File: config.mk
export PLATFORM = asap7
export DESIGN_NAME = sram_rr_ctrl
export DESIGN_NICKNAME = d
export VERILOG_FILES = /design/src/rtl/sram_rr_ctrl_pkg.sv /design/src/rtl/sram_rr_ctrl_arb.sv /design/src/rtl/sram_rr_ctrl.sv
export SDC_FILE = /design/constraint.sdc
export NUM_CORES = 1
export LEC_CHECK = 0
export ABC_AREA = 0
export BUFFER_PORTS_ARGS = -buffer_cell BUFx4_ASAP7_75t_R
export CORE_MARGIN = 1
export CORE_UTILIZATION = 54
export CORNER = WC
export CTS_BUF_LIST = BUFx8_ASAP7_75t_R
export DETAILED_ROUTE_END_ITERATION = 16
export GPL_TIMING_DRIVEN = 1
export PLACE_DENSITY = 0.94
export SYNTH_ARGS = -nofsm -noshare
export SYNTH_HDL_FRONTEND = slang
export SYNTH_SLANG_ARGS = --single-unit
File: constraint.sdc
# times in ps, capacitances in fF
create_clock -name clk -period 685 [get_ports clk]
set_input_delay 171.25 -clock clk [delete_from_list [all_inputs] [get_ports clk]]
set_output_delay 171.25 -clock clk [all_outputs]
set_load 0.5 [all_outputs]
File: src/rtl/sram_rr_ctrl_pkg.sv
// Shared types and default sizing for the round-robin SRAM front-end.
package sram_ctrl_pkg;

    localparam int WIDTH_DEF = 8;
    localparam int DEPTH_DEF = 16;
    localparam int ADDR_DEF  = 16;

    typedef enum logic {
        ST_INIT,
        ST_SERVE
    } state_e;

    // Travels with each read so the returning word lands on its owner's port.
    typedef struct packed {
        logic valid;
        logic port;
        logic err;
    } rd_tag_t;

endpackage

File: src/rtl/sram_rr_ctrl_arb.sv
// Two-requester round-robin arbiter: combinational grant, registered last-grant pointer.
module rr_arb2 (
    input  logic clk,
    input  logic rst,
    input  logic en,
    input  logic req0,
    input  logic req1,
    output logic gnt0,
    output logic gnt1
);

    logic last_q, last_d;

    always_comb begin
        gnt0   = 1'b0;
        gnt1   = 1'b0;
        last_d = last_q;
        if (en) begin
            // On a tie the port that was not granted last wins.
            if (req0 && req1) begin
                gnt0 = last_q;
                gnt1 = ~last_q;
            end else begin
                gnt0 = req0;
                gnt1 = req1;
            end
        end
        if (gnt0) last_d = 1'b0;
        if (gnt1) last_d = 1'b1;
    end

    always_ff @(posedge clk or posedge rst) begin
        if (rst) last_q <= 1'b1;
        else     last_q <= last_d;
    end

endmodule

File: src/rtl/sram_rr_ctrl.sv
// Zero-fill sweep after reset, then round-robin read/write service of two ports
// onto one registered SRAM port with a two-stage read-return pipeline.
//
// state    | meaning
// ST_INIT  | writing zeros to addresses 0..DEPTH-1, one per cycle, train mode
// ST_SERVE | arbitrating p0/p1 requests onto the SRAM
module sram_rr_ctrl
    import sram_ctrl_pkg::*;
#(
    parameter int WIDTH = WIDTH_DEF,
    parameter int DEPTH = DEPTH_DEF,
    parameter int ADDR  = ADDR_DEF
) (
    input  logic             clk,
    input  logic             rst,
    input  logic             p0_req,
    input  logic             p0_we,
    input  logic [ADDR-1:0]  p0_addr,
    input  logic [WIDTH-1:0] p0_wdata,
    output logic             p0_gnt,
    output logic             p0_rvalid,
    output logic [WIDTH-1:0] p0_rdata,
    input  logic             p1_req,
    input  logic             p1_we,
    input  logic [ADDR-1:0]  p1_addr,
    input  logic [WIDTH-1:0] p1_wdata,
    output logic             p1_gnt,
    output logic             p1_rvalid,
    output logic [WIDTH-1:0] p1_rdata,
    output logic             sram_wren,
    output logic             sram_rden,
    output logic             sram_boot_mode,
    output logic             sram_train_mode,
    output logic [ADDR-1:0]  sram_addr,
    output logic [WIDTH-1:0] sram_data_in,
    input  logic [WIDTH-1:0] sram_data_out,
    output logic             init_done,
    output logic             addr_err
);

    state_e           state_q, state_d;
    logic [ADDR-1:0]  cnt_q, cnt_d;
    logic             wren_q, wren_d, rden_q, rden_d;
    logic             boot_q, boot_d, train_q, train_d;
    logic [ADDR-1:0]  addr_q, addr_d;
    logic [WIDTH-1:0] din_q, din_d;
    logic             gnt0_q, gnt0_d, gnt1_q, gnt1_d;
    logic             err_q, err_d, done_q, done_d;
    logic             rv0_q, rv0_d, rv1_q, rv1_d;
    logic [WIDTH-1:0] rdata0_q, rdata0_d, rdata1_q, rdata1_d;
    rd_tag_t          tag1_q, tag1_d, tag2_q, tag2_d;

    logic             arb_en, arb_g0, arb_g1;
    logic             sel_we, sel_oob;
    logic [ADDR-1:0]  sel_addr;
    logic [WIDTH-1:0] sel_wdata, rd_word;

    assign arb_en = (state_q == ST_SERVE);

    rr_arb2 u_arb (
        .clk  (clk),
        .rst  (rst),
        .en   (arb_en),
        .req0 (p0_req),
        .req1 (p1_req),
        .gnt0 (arb_g0),
        .gnt1 (arb_g1)
    );

    always_comb begin
        sel_we    = arb_g1 ? p1_we    : p0_we;
        sel_addr  = arb_g1 ? p1_addr  : p0_addr;
        sel_wdata = arb_g1 ? p1_wdata : p0_wdata;
        sel_oob   = (sel_addr >= ADDR'(DEPTH));
        rd_word   = tag2_q.err ? '0 : sram_data_out;
    end

    always_comb begin
        state_d  = state_q;
        cnt_d    = cnt_q;
        wren_d   = 1'b0;
        rden_d   = 1'b0;
        boot_d   = 1'b0;
        train_d  = 1'b0;
        addr_d   = addr_q;
        din_d    = din_q;
        gnt0_d   = 1'b0;
        gnt1_d   = 1'b0;
        err_d    = 1'b0;
        done_d   = (state_q == ST_SERVE);
        tag1_d   = '0;
        tag2_d   = tag1_q;
        rv0_d    = 1'b0;
        rv1_d    = 1'b0;
        rdata0_d = rdata0_q;
        rdata1_d = rdata1_q;

        case (state_q)
            ST_INIT: begin
                wren_d  = 1'b1;
                train_d = 1'b1;
                addr_d  = cnt_q;
                din_d   = '0;
                cnt_d   = cnt_q + ADDR'(1);
                if (cnt_q == ADDR'(DEPTH - 1)) begin
                    state_d = ST_SERVE;
                    cnt_d   = '0;
                end
            end
            ST_SERVE: begin
                if (arb_g0 || arb_g1) begin
                    gnt0_d = arb_g0;
                    gnt1_d = arb_g1;
                    err_d  = sel_oob;
                    // Out-of-range requests are acknowledged but never reach the array.
                    if (!sel_oob) begin
                        addr_d = sel_addr;
                        if (sel_we) begin
                            wren_d = 1'b1;
                            din_d  = sel_wdata;
                        end else begin
                            rden_d = 1'b1;
                            boot_d = 1'b1;
                        end
                    end
                    tag1_d.valid = ~sel_we;
                    tag1_d.port  = arb_g1;
                    tag1_d.err   = sel_oob;
                end
            end
            default: state_d = ST_INIT;
        endcase

        if (tag2_q.valid) begin
            if (tag2_q.port) begin
                rv1_d    = 1'b1;
                rdata1_d = rd_word;
            end else begin
                rv0_d    = 1'b1;
                rdata0_d = rd_word;
            end
        end
    end

    always_ff @(posedge clk or posedge rst) begin
        if (rst) begin
            state_q  <= ST_INIT;
            cnt_q    <= '0;
            wren_q   <= 1'b0;
            rden_q   <= 1'b0;
            boot_q   <= 1'b0;
            train_q  <= 1'b0;
            addr_q   <= '0;
            din_q    <= '0;
            gnt0_q   <= 1'b0;
            gnt1_q   <= 1'b0;
            err_q    <= 1'b0;
            done_q   <= 1'b0;
            tag1_q   <= '0;
            tag2_q   <= '0;
            rv0_q    <= 1'b0;
            rv1_q    <= 1'b0;
            rdata0_q <= '0;
            rdata1_q <= '0;
        end else begin
            state_q  <= state_d;
            cnt_q    <= cnt_d;
            wren_q   <= wren_d;
            rden_q   <= rden_d;
            boot_q   <= boot_d;
            train_q  <= train_d;
            addr_q   <= addr_d;
            din_q    <= din_d;
            gnt0_q   <= gnt0_d;
            gnt1_q   <= gnt1_d;
            err_q    <= err_d;
            done_q   <= done_d;
            tag1_q   <= tag1_d;
            tag2_q   <= tag2_d;
            rv0_q    <= rv0_d;
            rv1_q    <= rv1_d;
            rdata0_q <= rdata0_d;
            rdata1_q <= rdata1_d;
        end
    end

    assign sram_wren       = wren_q;
    assign sram_rden       = rden_q;
    assign sram_boot_mode  = boot_q;
    assign sram_train_mode = train_q;
    assign sram_addr       = addr_q;
    assign sram_data_in    = din_q;
    assign p0_gnt          = gnt0_q;
    assign p1_gnt          = gnt1_q;
    assign addr_err        = err_q;
    assign init_done       = done_q;
    assign p0_rvalid       = rv0_q;
    assign p1_rvalid       = rv1_q;
    assign p0_rdata        = rdata0_q;
    assign p1_rdata        = rdata1_q;

endmodule

File: asap7_excerpts/config.mk
# Excerpt of asap7/config.mk
# A value set with ?= is a default, which the design's own settings replace.
export DONT_USE_CELLS          = *x1p*_ASAP7* *xp*_ASAP7*
export DONT_USE_CELLS          += SDF* ICG*
export IO_PLACER_H             ?= M4
export IO_PLACER_V             ?= M5
export PLACE_DENSITY ?= 0.60
export MIN_ROUTING_LAYER       ?= M2
export MIN_CLK_ROUTING_LAYER   ?= M4
export MAX_ROUTING_LAYER       ?= M7
File: asap7_excerpts/tech.lef
# Excerpt of asap7/lef/asap7_tech_1x_201209.lef
LAYER M2
  TYPE ROUTING ;
  DIRECTION HORIZONTAL ;
  WIDTH 0.018 ;
  PITCH 0.045 0.036 ;
END M2
LAYER M3
  TYPE ROUTING ;
  DIRECTION VERTICAL ;
  PITCH 0.036 ;
  WIDTH 0.018 ;
END M3
LAYER M4
  TYPE ROUTING ;
  DIRECTION HORIZONTAL ;
  PITCH 0.048 ;
  WIDTH 0.024 ;
END M4
LAYER M5
  TYPE ROUTING ;
  DIRECTION VERTICAL ;
  PITCH 0.048 ;
  WIDTH 0.024 ;
END M5
LAYER M6
  TYPE ROUTING ;
  DIRECTION HORIZONTAL ;
  PITCH 0.064 ;
  WIDTH 0.032 ;
END M6
LAYER M7
  TYPE ROUTING ;
  DIRECTION VERTICAL ;
  PITCH 0.064 ;
  WIDTH 0.032 ;
  TYPE ROUTING ;
  DIRECTION VERTICAL ;
END M7
# Excerpt of asap7/lef/asap7sc7p5t_28_R_1x_220121a.lef
SITE asap7sc7p5t
  CLASS CORE ;
  SIZE 0.054 BY 0.270 ;
END asap7sc7p5t
File: asap7_excerpts/setRC.tcl
# Excerpt of asap7/setRC.tcl
# kohm/um and fF/um, for estimates until the routed wires are extracted.
set_layer_rc -layer M2 -resistance 4.62311E-02 -capacitance 1.84542E-01
set_layer_rc -layer M3 -resistance 3.63251E-02 -capacitance 1.53955E-01
set_layer_rc -layer M4 -resistance 2.03083E-02 -capacitance 1.89434E-01
set_layer_rc -layer M5 -resistance 1.93005E-02 -capacitance 1.71593E-01
set_layer_rc -layer M6 -resistance 1.18619E-02 -capacitance 1.76146E-01
set_layer_rc -layer M7 -resistance 1.25311E-02 -capacitance 1.47030E-01
set_wire_rc -signal -resistance 3.23151E-02 -capacitance 1.73323E-01
set_wire_rc -clock -resistance 5.13971E-02 -capacitance 1.44549E-01
File: asap7_excerpts/cells.lib
/* An excerpt, not the whole library; the values are those that the flow read. Cells: for some kinds
   of gate, the type with the most instances after synthesis of run 1. Some cells of the worst setup
   path after synthesis of run 1 are included. Some of that path's arcs have their delay table, in
   full. All files have the units and conditions of the first. Everything else is left out. */
/* asap7/lib/NLDM/asap7sc7p5t_AO_RVT_SS_nldm_211120.lib.gz */
library (asap7sc7p5t_AO_RVT_SS_nldm_211120) {
  delay_model : table_lookup;
  capacitive_load_unit (1,ff);
  leakage_power_unit : "1pW";
  time_unit : "1ps";
  voltage_unit : "1V";
  input_threshold_pct_fall : 50;
  input_threshold_pct_rise : 50;
  nom_temperature : 100;
  nom_voltage : 0.63;
  output_threshold_pct_fall : 50;
  output_threshold_pct_rise : 50;
  slew_lower_threshold_pct_fall : 10;
  slew_lower_threshold_pct_rise : 10;
  slew_upper_threshold_pct_fall : 90;
  slew_upper_threshold_pct_rise : 90;
  operating_conditions (PVT_0P63V_100C) {
    process : 1;
    temperature : 100;
    voltage : 0.63;
  }
  cell (AO21x1_ASAP7_75t_R) {
    area : 0.08748;
    leakage_power () {
      value : 1595.57;
    }
    pin (Y) {
      direction : output;
      function : "(A1 * A2) + (B)";
      max_capacitance : 46.08;
    }
    pin (A1) {
      direction : input;
      capacitance : 0.514506;
    }
    pin (A2) {
      direction : input;
      capacitance : 0.528252;
    }
    pin (B) {
      direction : input;
      capacitance : 0.529141;
    }
  }
}
/* asap7/lib/NLDM/asap7sc7p5t_INVBUF_RVT_SS_nldm_220122.lib.gz */
library (asap7sc7p5t_INVBUF_RVT_SS_nldm_211120) {
  lu_table_template (delay_template_7x7_x1) {
    variable_1 : input_net_transition;
    variable_2 : total_output_net_capacitance;
  }
  cell (BUFx6f_ASAP7_75t_R) {
    area : 0.1458;
    pin (Y) {
      direction : output;
      function : "A";
      max_capacitance : 184.32;
      timing () {
        related_pin : "A";
        timing_sense : positive_unate;
        timing_type : combinational;
        cell_fall (delay_template_7x7_x1) {
          index_1 ("5, 10, 20, 40, 80, 160, 320");
          index_2 ("2.88, 5.76, 11.52, 23.04, 46.08, 92.16, 184.32");
          values ( \
            "23.4347, 26.8166, 32.4494, 42.4492, 61.4884, 99.0754, 174.014", \
            "25.3251, 28.6431, 34.2268, 44.2316, 63.2571, 100.827, 175.808", \
            "28.8082, 32.1925, 37.8381, 47.8333, 66.8814, 104.484, 179.415", \
            "35.6888, 39.0962, 44.7122, 54.6717, 73.7153, 111.175, 186.126", \
            "45.8207, 49.4843, 55.4354, 65.6246, 84.6795, 122.125, 197.015", \
            "59.1864, 63.2342, 69.599, 80.1976, 99.4632, 136.81, 211.456", \
            "76.2117, 80.7925, 87.8708, 99.0524, 118.571, 156.154, 230.7" \
          );
        }
      }
    }
    pin (A) {
      direction : input;
      capacitance : 1.11924;
    }
  }
  cell (INVx1_ASAP7_75t_R) {
    area : 0.04374;
    leakage_power () {
      value : 707.158;
    }
    pin (Y) {
      direction : output;
      function : "!A";
      max_capacitance : 46.08;
    }
    pin (A) {
      direction : input;
      capacitance : 0.578766;
    }
  }
  cell (INVx3_ASAP7_75t_R) {
    area : 0.0729;
    pin (Y) {
      direction : output;
      function : "!A";
      max_capacitance : 92.16;
      timing () {
        related_pin : "A";
        timing_sense : negative_unate;
        timing_type : combinational;
        cell_fall (delay_template_7x7_x1) {
          index_1 ("5, 10, 20, 40, 80, 160, 320");
          index_2 ("1.44, 2.88, 5.76, 11.52, 23.04, 46.08, 92.16");
          values ( \
            "6.6227, 9.01092, 13.7301, 23.0647, 41.7038, 78.8235, 153.192", \
            "8.48408, 10.7849, 15.5199, 24.868, 43.4394, 80.6075, 154.987", \
            "11.2209, 14.3869, 19.3142, 28.6378, 47.1749, 84.3335, 158.761", \
            "14.9617, 19.5175, 26.2252, 36.3408, 54.9979, 92.0915, 166.119", \
            "19.9924, 26.2912, 36.0137, 49.9321, 70.5074, 107.595, 181.751", \
            "26.8484, 35.6306, 49.2485, 68.9588, 97.2567, 138.824, 212.603", \
            "35.8842, 48.1267, 66.9776, 94.812, 134.175, 191.672, 275.878" \
          );
        }
      }
    }
    pin (A) {
      direction : input;
      capacitance : 1.64217;
    }
  }
}
/* asap7/lib/NLDM/asap7sc7p5t_SEQ_RVT_SS_nldm_220123.lib */
library (asap7sc7p5t_SEQ_RVT_SS_nldm_220123) {
  cell (DFFASRHQNx1_ASAP7_75t_R) {
    area : 0.37908;
    leakage_power () {
      value : 4004.39;
    }
    pin (QN) {
      direction : output;
      function : "IQN";
      max_capacitance : 46.08;
    }
    pin (CLK) {
      direction : input;
      capacitance : 0.433982;
    }
    pin (D) {
      direction : input;
      capacitance : 0.527811;
    }
    pin (RESETN) {
      direction : input;
      capacitance : 0.704025;
    }
    pin (SETN) {
      direction : input;
      capacitance : 1.02641;
    }
    ff (IQN,IQNN) {
      clear : "!SETN";
      clocked_on : "CLK";
      next_state : "!D";
      preset : "!RESETN";
    }
  }
}
/* asap7/lib/NLDM/asap7sc7p5t_SIMPLE_RVT_SS_nldm_211120.lib.gz */
library (asap7sc7p5t_SIMPLE_RVT_SS_nldm_211120) {
  lu_table_template (delay_template_7x7_x1) {
    variable_1 : input_net_transition;
    variable_2 : total_output_net_capacitance;
  }
  cell (NOR2x1_ASAP7_75t_R) {
    area : 0.08748;
    leakage_power () {
      value : 1352.53;
    }
    pin (Y) {
      direction : output;
      function : "(!A * !B)";
      max_capacitance : 46.08;
    }
    pin (A) {
      direction : input;
      capacitance : 0.940205;
    }
    pin (B) {
      direction : input;
      capacitance : 0.955654;
    }
  }
  cell (OR5x1_ASAP7_75t_R) {
    area : 0.11664;
    pin (Y) {
      direction : output;
      function : "(A) + (B) + (C) + (D) + (E)";
      max_capacitance : 46.08;
      timing () {
        related_pin : "E";
        timing_sense : positive_unate;
        timing_type : combinational;
        cell_fall (delay_template_7x7_x1) {
          index_1 ("5, 10, 20, 40, 80, 160, 320");
          index_2 ("0.72, 1.44, 2.88, 5.76, 11.52, 23.04, 46.08");
          values ( \
            "70.6392, 77.7301, 88.9244, 106.953, 137.914, 195.008, 306.718", \
            "71.802, 78.8959, 90.0949, 108.141, 139.049, 196.184, 307.888", \
            "73.7134, 80.7947, 91.9709, 110.042, 140.961, 198.074, 309.776", \
            "76.7967, 83.8743, 95.0801, 113.129, 144.065, 201.161, 312.884", \
            "81.9727, 89.0235, 100.183, 118.266, 149.24, 206.321, 318.036", \
            "88.1221, 95.5176, 107.078, 125.597, 156.849, 214.146, 325.878", \
            "95.083, 102.879, 114.881, 134.086, 166.15, 224.027, 336.241" \
          );
        }
      }
    }
    pin (A) {
      direction : input;
      capacitance : 0.483058;
    }
    pin (B) {
      direction : input;
      capacitance : 0.434739;
    }
    pin (C) {
      direction : input;
      capacitance : 0.433194;
    }
    pin (D) {
      direction : input;
      capacitance : 0.434474;
    }
    pin (E) {
      direction : input;
      capacitance : 0.47167;
    }
  }
}
# == Yosys cells after proc, flatten, opt, wreduce, memory -nomap -nowiden ==
# Index checks and enable logic that the tools add are counted.
# totals
elab_cells,80
output_inout_bits,50
input_bits,62
register_bits,73
# classes
bitwise_logic,4
n_reduce_logical,7
n_eq_ne,4
order_cmp,1
muxes,41
addsub,1
# ops
operator,n
2-to-1 mux 16 bit,4
2-to-1 mux 8 bit,5
one-hot mux 16 bit (2 select lines),1
2-to-1 mux 1 bit,27
"adder 16 x 1 -> 16 bit, second input constant",1
"equality test 16 x 4 -> 1 bit, second input constant",1
">= comparator 16 x 5 -> 1 bit, second input constant",1
one-hot mux 8 bit (2 select lines),1
2-to-1 mux 3 bit,2
AND reduction 2 bit,3
"!= test 2 x 1 -> 1 bit, second input constant",2
NOT 1 bit,4
AND reduction 3 bit,1
"!= test 2 bit, second input constant",1
one-hot mux 1 bit (2 select lines),1
nonzero test 2 bit,1
logical AND 1 bit,1
logical OR 1 bit,1

# == Longest topological paths before layout ==
# Gate-level depths: netlist of run 1.
# depth
word_depth,8
mapped_depth,8
ltp_nobuf,7

# == By module ==
# Synthesis of run 1 repeated with hierarchy kept, for this count alone.
# hier_totals
hier_cells,371
area_unflattened_um2,52.153
# modules_own_cells
mod,cells_each,n_inst,area_per_inst_um2,seq_area_each_um2
sram_rr_ctrl,360,1,50.943,26.536
rr_arb2,11,1,1.210,0.379

# == Worst setup path after synthesis of run 1 ==
# OpenSTA, ideal clock, no wires.
# synth_path
path_type,input port to flip-flop
startpoint,input port p1_req
endpoint,register din_q[0] (netlist: sram_data_in[0])
arrival_time_ps,531.9
t_required_ps,672.8
slack_ps,140.9
path_buffers,1
setup_time_ps,12.2
stages,8
path_cell_list,INVx1 > AO211x2 > INVx3 > OR5x1 > AO221x1 > BUFx6f > OA211x2 > AO21x1
# synth_between
elab_chain_cells,8
word_cells_on_any_way,18
cone_classes,order compare: 1; eq/ne: 3; mux: 11; reduce/logical: 3
# synth_lines
item,line_no,source
"start, declared",sram_rr_ctrl.sv:23,"input logic p1_req,"
"parallel branches: the longest is 8 deep, another holds >= comparator 16 x 5 -> 1 bit",--,
"end signal, assigned",sram_rr_ctrl.sv:173,din_q <= din_d;
"end, declared",sram_rr_ctrl.sv:46,"logic [WIDTH-1:0] din_q, din_d;"
# Parallel ways; which one is timed is not known. The select of a mux whose other input is x is not followed.
# A chain may end at the register's enable or synchronous reset.

# == Worst setup path in the final report of run 1 ==
# layout_path
startpoint,register cnt_q[0]
endpoint,register cnt_q[11]
# layout_between
elab_chain_cells,2
word_cells_on_any_way,3
cone_classes,add/sub: 1; eq/ne: 1; mux: 1
# layout_lines
item,line_no,source
"start, declared",sram_rr_ctrl.sv:42,"logic [ADDR-1:0] cnt_q, cnt_d;"
"start signal, assigned",sram_rr_ctrl.sv:167,cnt_q <= cnt_d;
adder 16 x 1 -> 16 bit / equality test 16 x 4 -> 1 bit (equally long branches),"sram_rr_ctrl.sv:104, sram_rr_ctrl.sv:105",
2-to-1 mux 16 bit *,sram_rr_ctrl.sv:105,if (cnt_q == ADDR'(DEPTH - 1)) begin
# Mark *: on every way between the ends. The rest lies on a longest branch, timed or not.

# == Cells and area after synthesis of run 1, for the excerpt's cell types ==
# synth_cell_usage
cell_type,n,total_area_um2
DFFASRHQNx1,71,26.915
INVx1,57,2.493
AO21x1,36,3.149
NOR2x1,20,1.750
OR5x1,4,0.467
BUFx6f,1,0.146
INVx3,1,0.073
other types (23),124,13.399
all cells,314,48.391

# == Cell delays on the worst setup path before layout of run 1 ==
# OpenSTA, ideal clock, no wires.
# synth_launch
path_type,input port to flip-flop
input_arrival_ps,171.2
# synth_path_arcs
cell_type,arc,edge_in_out,input_transition_ps,fanout,load_fF,arc_delay_ps
INVx1,A -> Y,fall -> rise,0.0,2,1.29,11.8
AO211x2,B -> Y,rise -> rise,21.8,7,5.02,51.2
INVx3,A -> Y,rise -> fall,45.1,7,4.27,23.8
OR5x1,E -> Y,fall -> fall,24.8,3,2.25,87.9
AO221x1,B2 -> Y,fall -> fall,42.5,3,2.91,66.6
BUFx6f,A -> Y,fall -> fall,40.5,10,4.84,38.1
OA211x2,A2 -> Y,fall -> fall,16.2,1,0.53,47.7
AO21x1,B -> Y,fall -> fall,19.8,1,0.52,33.6
# synth_capture
arrival_time_ps,531.9
t_required_ps,672.8
slack_ps,140.9

==> results.toml, run 1 <==
[critical_path]
start_kind = "register"
worst_path_most_repeated_cell = "OR2x2"
cp_top_family = "simple AND/OR/NAND/NOR gates"
cp_data_required_time_ps = 727
cpPeakStageDelay_ps = 126
crit_type = "reg -> reg"
crit_arrival_ps = 574
r2r_slack_ps = 153
crit_chain = "OR4x1, OR5x1, OR2x2, OR3x1, OR2x2, XNOR2x1"
r2r-end = "cnt_q[11]"
r2r_start = "cnt_q[0]"
slowest_stage = "DFFASRHQNx1"
path_buf_inv = 0
critPathMaxFanout = 6
end_kind = "register"
ff2ff_path_depth = 6

[clock_network]
htreeDepth = 3
cts_sinks = 71
cts_hold_buf = 0
clockRootBuffer = "BUFx8"
post_cts_resized = 0
cts_buffers = 9
clockBufferDepth = 2
clkLatencyLatePin_ps = 74
clk_transition_reported_paths_ps = 23
cts_tree = "built"
cts_setup_buffers = 0

[detailed_routing]
drt.antenna.violating_nets = 0
route.detailed.wl_per_inst_microns = 1.79
first_pass_iters = 4
post-route-drc-count = 0
viasPerCell = 6.29
wl_m2_microns = 311
totalWireLength_microns = 1030
num_vias = 3607
dr_wl_m3_microns = 522
first_iter_violations = 130
dr_wl_m4_microns = 117

[hold_path]
hold_depth = 1
min_path_type = "reg -> reg"
hold_start = "tag1_q[2]"
hold_end = "tag2_q[2]"

[sta]
tightest_slew_ps = 223
fmax_mhz = 1880
fin_setup_tns_ps = 0
hold_ws_ps = 65.0
finalSetupViolCount = 0
slew_headroom_pct = 30.4
hold_viol = 0
timing.final.ws_setup_ps = 153
skew_ps = 4.41
post-route-period-util_pct = 77.6
period_minus_slack_ps = 532
rsz0062_at_grt = "false"
slew_viol_final = 0

[place]
pre_cts_ws_ps = 81.2
dpl_cell_area_sq_um = 64.3
io_buffers = 111
dpl.hpwl_microns = 807
gp_congestion = 0.539

[synthesis]
yosys_warnings = 1
synth_top_area_share_pct = 55.6
synth-seq-cells = 71
netlist_area_sq_um = 48.4
synth_seq_area_share_pct = 55.6
ys_types = 30
synth.avg_cell_area_sq_um = 0.154
yosys-top-cells-area = "DFFASRHQNx1, AO21x1, INVx1, NOR2x1, OAI22x1"
yosys.area.top_type = "DFFASRHQNx1"
netlist_instances = 314

[floorplanning]
rows = 34
die_w_microns = 11.5
die_area_sq_um = 131
start_util_pct = 56.1
die_height_microns = 11.5
design.core.area_sq_um = 86.3
design.portCount = 112

[finish]
num_antenna_cells = 0
final_cell_mix = "BUFx4, DFFASRHQNx1, TIEHIx1"
final_cell_area_sq_um = 66.4
final_common_cell = "BUFx4"
syn_to_final_growth_pct = 37.2
drive_gt1_share_pct = 36.0
fin_nets = 562

[outcome]
status = "finished, final reports clean"

[power_and_ir_drop]
leakagePower_nw = 803
powerDensity_mw_per_mm2 = 2590
vdd.ir_drop.worst_mv = 1.21

[job]
cap_violations = 0

[global_routing]
track_usage_pct = 9.73
grt_pass1_vias = 3580
grt_overflow_total = 0
grt_max_degree = 46
grt_pass1_wl_microns = 1680
==> registers in the layout, summed over array words and instances (netlist names), 3 cells and up <==
name / cells
cnt_q: 16
p0_rdata: 8
p1_rdata: 8
sram_addr: 16
sram_data_in: 8
tag2_q: 3
==> report_power, final <==
group	switching, mW	total [mW]	internal (mW)
Sequential	0.00260	0.0683	0.0655
Combinational	0.0136	0.0319	0.0177
Clock	0.0343	0.0721	0.0377
Total	0.0505	0.172	0.121
==> cells by family (layout without fill, tap and decap cells) <==
logic type / Yosys count / in the layout / synth area share, %
buffers and inverters: 72 / 193 / 7.56
XOR/XNOR: 13 / 13 / 4.34
AO/OA/AOI/OAI: 77 / 77 / 17.4
other: 1 / 71 / 0.0904
AND/OR/NAND/NOR: 80 / 80 / 15.0
flip-flops: 71 / 71 / 55.6
==> cell type report <==
class	instances	area, sq um
Fill cell	382	19.9
Clock inverter	7	0.481
Inverter	59	2.67
Multi-Input combinational cell	170	17.8
Tie cell	71	3.11
Clock buffer	9	1.57
Timing Repair Buffer	118	11.9
Tap cell	68	1.98
Sequential cell	71	26.9
==> routing by layer <==
| metal | vias to the layer above | part of all wire (%) | track usage [%] |
|---|---|---|---|
| M1 | 1329 | - | - |
| M2 | 1896 | 30 | 19.9 |
| M3 | 302 | 51 | 20.0 |
| M4 | 80 | 11 | 3.22 |
| M5 | 0 | 7.4 | 4.82 |
| M6 | 0 | 0 | 0 |
| M7 | - | 0 | 0 |
==> per-stage QoR <==
stage / std cells / utilization, % / total power, mW
6_report: 573 / 77.0 / 0.172
5_1_grt: 573 / 77.0 / 0.178
4_1_cts: 573 / 77.0 / 0.173
3_5_place_dp: 557 / 74.6 / 0.101
3_3_place_gp: 557 / 74.6 / 0.101
2_1_floorplan: 384 / - / 0.0865
==> worst max path at each step <==
stage	startpoint	to	cells after the start
finish	cnt_q[0]	cnt_q[11]	6
global route	cnt_q[0]	cnt_q[11]	6
CTS	cnt_q[0]	cnt_q[11]	6
detailed placement	p1_req	sram_addr[5]	9
global placement	p1_req	sram_data_in[3]	9
floorplan	rst	u_arb.last_q	1
==> Yosys cell counts <==
cell	instances
BUFx2	11
OR4x1	7
OA211x2	10
OAI22x1	10
XNOR2x2	3
BUFx6f	1
TIEHIx1	1
XNOR2x1	1
XOR2x2	9
AND2x2	13
AO221x1	1
OR3x1	7
AND3x1	11
INVx3	1
OR2x2	8
BUFx3	1
AOI21x1	6
AND5x1	1
NAND2x1	7
OR5x1	4
DFFASRHQNx1	71
INVx2	1
AO22x2	1
AO32x1	3
AND4x1	2
OAI21x1	9
AO211x2	1
AO21x1	36
NOR2x1	20
INVx1	57
Note: power is estimated with default switching activity, not from simulation.
==> inputs of run 2 (changes only) <==
--- a/config.mk
+++ b/config.mk
@@ -5,15 +5,15 @@
 export SDC_FILE = /design/constraint.sdc
 export NUM_CORES = 1
 export LEC_CHECK = 0
-export ABC_AREA = 0
+export ABC_AREA = 1
 export BUFFER_PORTS_ARGS = -buffer_cell BUFx4_ASAP7_75t_R
 export CORE_MARGIN = 1
-export CORE_UTILIZATION = 54
+export CORE_UTILIZATION = 51
 export CORNER = WC
 export CTS_BUF_LIST = BUFx8_ASAP7_75t_R
 export DETAILED_ROUTE_END_ITERATION = 16
 export GPL_TIMING_DRIVEN = 1
-export PLACE_DENSITY = 0.94
+export PLACE_DENSITY = 0.91
 export SYNTH_ARGS = -nofsm -noshare
 export SYNTH_HDL_FRONTEND = slang
 export SYNTH_SLANG_ARGS = --single-unit
==> constraint.sdc (replaced) <==
# times in ps, capacitances in fF
create_clock -name clk -period 465 [get_ports clk]
set_input_delay 116.25 -clock clk [delete_from_list [all_inputs] [get_ports clk]]
set_output_delay 116.25 -clock clk [all_outputs]
set_load 0.5 [all_outputs]
==> results.toml, run 2 <==
[outcome]
status = "finished with violations"
violations = "negative setup slack"

[synthesis]
synth-main-ff-cell = "DFFASRHQNx1"
ys_types = 31
yosys_warnings = 1
synth.avg_cell_area_sq_um = 0.137
synth.most_common_cell = "INVx1"
synth_commonest_cells = "INVx1, DFFASRHQNx1, NAND2x1, OAI21x1, AO21x1"
synth_seq_area_share_pct = 45.9
netlist_instances = 427
synth_top_area_share_pct = 45.9
yosys-top-cells-area = "DFFASRHQNx1, NAND2x1, OAI21x1, INVx1, AO21x1"
synth-seq-cells = 71
yosys.area.top_type = "DFFASRHQNx1"
netlist_area_sq_um = 58.6
synth_async_sr_flop_share_pct = 100

[sta]
hold_viol = 0
slew_viol_final = 0
tightest_slew_ps = 247
period_minus_slack_ps = 498
slew_headroom_pct = 22.8
skew_ps = 4.93
timing.final.ws_setup_ps = -32.5
finalSetupViolCount = 25
rsz0062_at_grt = "true"
fin_setup_tns_ps = -628
post-route-period-util_pct = 107
fmax_mhz = 2010

[global_routing]
grt_pass1_wl_microns = 1950
grt_max_degree = 41
track_usage_pct = 9.28
grt_overflow_total = 0
grt_pass1_vias = 4253

[clock_network]
htreeDepth = 3
cts_buffers = 9
cts_tree = "built"
cts_sinks = 71
clockBufferDepth = 2
clkLatencyLatePin_ps = 76
clk_transition_reported_paths_ps = 23
clockRootBuffer = "BUFx8"

[critical_path]
r2r_slack_ps = -33
crit_type = "reg -> reg"
slowest_stage = "DFFASRHQNx1"
cp_data_required_time_ps = 508
r2r-end = "sram_addr[2]"
ff2ff_path_depth = 13
crit_arrival_ps = 540
crit_chain = "BUFx6f, BUFx6f, NOR2x2, BUFx6f, NAND3x1, NAND2x1, NOR2x1, NAND2x2, NOR3x2, AOI21x1, BUFx3, NAND2x1, NAND2x1"
critPathMaxFanout = 5
cpPeakStageDelay_ps = 94
r2r_start = "arb_en"
end_kind = "register"
start_kind = "register"

[place]
dpl_cell_area_sq_um = 76.7
dpl.hpwl_microns = 972
gp_congestion = 0.551
dp_cells = 706
io_buffers = 111

[hold_path]
hold_depth = 1
hold_start = "p1_gnt"
min_path_type = "reg -> reg"
hold_end = "tag2_q[1]"

[power_and_ir_drop]
power.total_mw = 0.273
leakagePower_nw = 946
powerDensity_mw_per_mm2 = 3430
vdd.ir_drop.worst_mv = 2.47

[finish]
fin_util_pct = 70.8
final_cell_mix = "BUFx4, INVx1, DFFASRHQNx1, TIEHIx1, NAND2x1"
finalNonFillerCells = 728
final_common_cell = "BUFx4"
final_cell_area_sq_um = 79.7
syn_to_final_growth_pct = 35.9
fin_nets = 707
drive_gt1_share_pct = 31.8
num_antenna_cells = 0

[detailed_routing]
drt.antenna.violating_nets = 0
route.detailed.wl_per_inst_microns = 1.63
num_vias = 4311
first_pass_iters = 4
totalWireLength_microns = 1190
post-route-drc-count = 0
viasPerCell = 5.92
first_iter_violations = 35

[floorplanning]
rows = 39
design.portCount = 112
design.core.area_sq_um = 113
die_w_microns = 12.7
die_height_microns = 12.7
start_util_pct = 52.1
die_area_sq_um = 162

[job]
cap_violations = 0
==> run 2: cell count changes after synthesis, moves of 6 or more <==
| cell | before | now |
|---|---|---|
| NAND2x1 | 7 | 58 |
| AND3x1 | 11 | 32 |
| AND2x2 | 13 | 2 |
| OR2x2 | 8 | 2 |
| INVx1 | 57 | 91 |
| NAND3x1 | 0 | 13 |
| OA211x2 | 10 | 1 |
| OA21x2 | 0 | 8 |
| OAI21x1 | 9 | 41 |
| OAI22x1 | 10 | 0 |
| OR3x1 | 7 | 1 |
==> run 2: final cells by class <==
| cell class | instances | area [sq um] |
|---|---|---|
| Clock buffer | 10 | 1.75 |
| Clock inverter | 6 | 0.423 |
| Fill cell | 537 | 32.9 |
| Inverter | 96 | 4.36 |
| Multi-Input combinational cell | 243 | 25.6 |
| Sequential cell | 71 | 26.9 |
| Tap cell | 78 | 2.27 |
| Tie cell | 71 | 3.11 |
| Timing Repair Buffer | 153 | 15.3 |
==> run 2: per-stage QoR <==
step | hold WS [ps] | setup slack, ps
final | 68.4 | -32.5
after global routing | 70.9 | -51.9
after CTS | 69.3 | -32.0
after detailed placement | 69.6 | -64.9
after global placement | 67.9 | -50.8
after floorplan | 67.2 | -43.3
==> run 2: cells by family after synthesis <==
kind of cell / count (synthesis) / synth area share, %
xor gates and xnor gates: 10 / 2.74
other: 1 / 0.0746
and+or+nand+nor: 140 / 23.9
DFF: 71 / 45.9
buffers and inverters: 112 / 10.7
AOI/OAI and AO/OA: 93 / 16.7
==> run 2: power breakdown <==
part	switching, mW	internal (mW)
clock network	0.0510	0.0606
registers	0.00210	0.0957
logic	0.0308	0.0321
==> run 2: layer usage <==
metal | GRT usage [%] | up-vias | wire (microns)
M3 | 18.8 | 281 | 606
M1 | - | 1691 | -
M5 | 3.33 | 0 | 46
M6 | 0 | 0 | 0
M2 | 19.6 | 2284 | 401
M7 | 0 | - | 0
M4 | 3.98 | 55 | 132
==> run 2: repair_timing <==
action / in CTS / in global routing
endpoints found under the hold margin: 0 / 0
gates resized for setup: 5 / 1
hold buffers: 0 / 0
pin swaps: 6 / 4
gates cloned: 2 / 0
setup buffers: 3 / 1
endpoints found under the setup margin: 25 / 28
==> run 2: worst max-delay path by stage <==
stage,start,endpoint,slack (ps),depth (start not counted)
after floorplan,arb_en,sram_addr[10],-43,12
after global placement,p0_req,sram_data_in[5],-51,12
after detailed placement,p1_req,sram_addr[1],-65,12
final,arb_en,sram_addr[2],-33,13
after global routing,arb_en,sram_addr[2],-52,13
after CTS,arb_en,sram_addr[2],-32,13
==> run 2: worst max-delay path: cells and delay by family (launching register included) <==
kind            cells  cell delay (ps)
compound gates      1               32
flops               1               94
buf+inv             4              156
simple gates        8              178
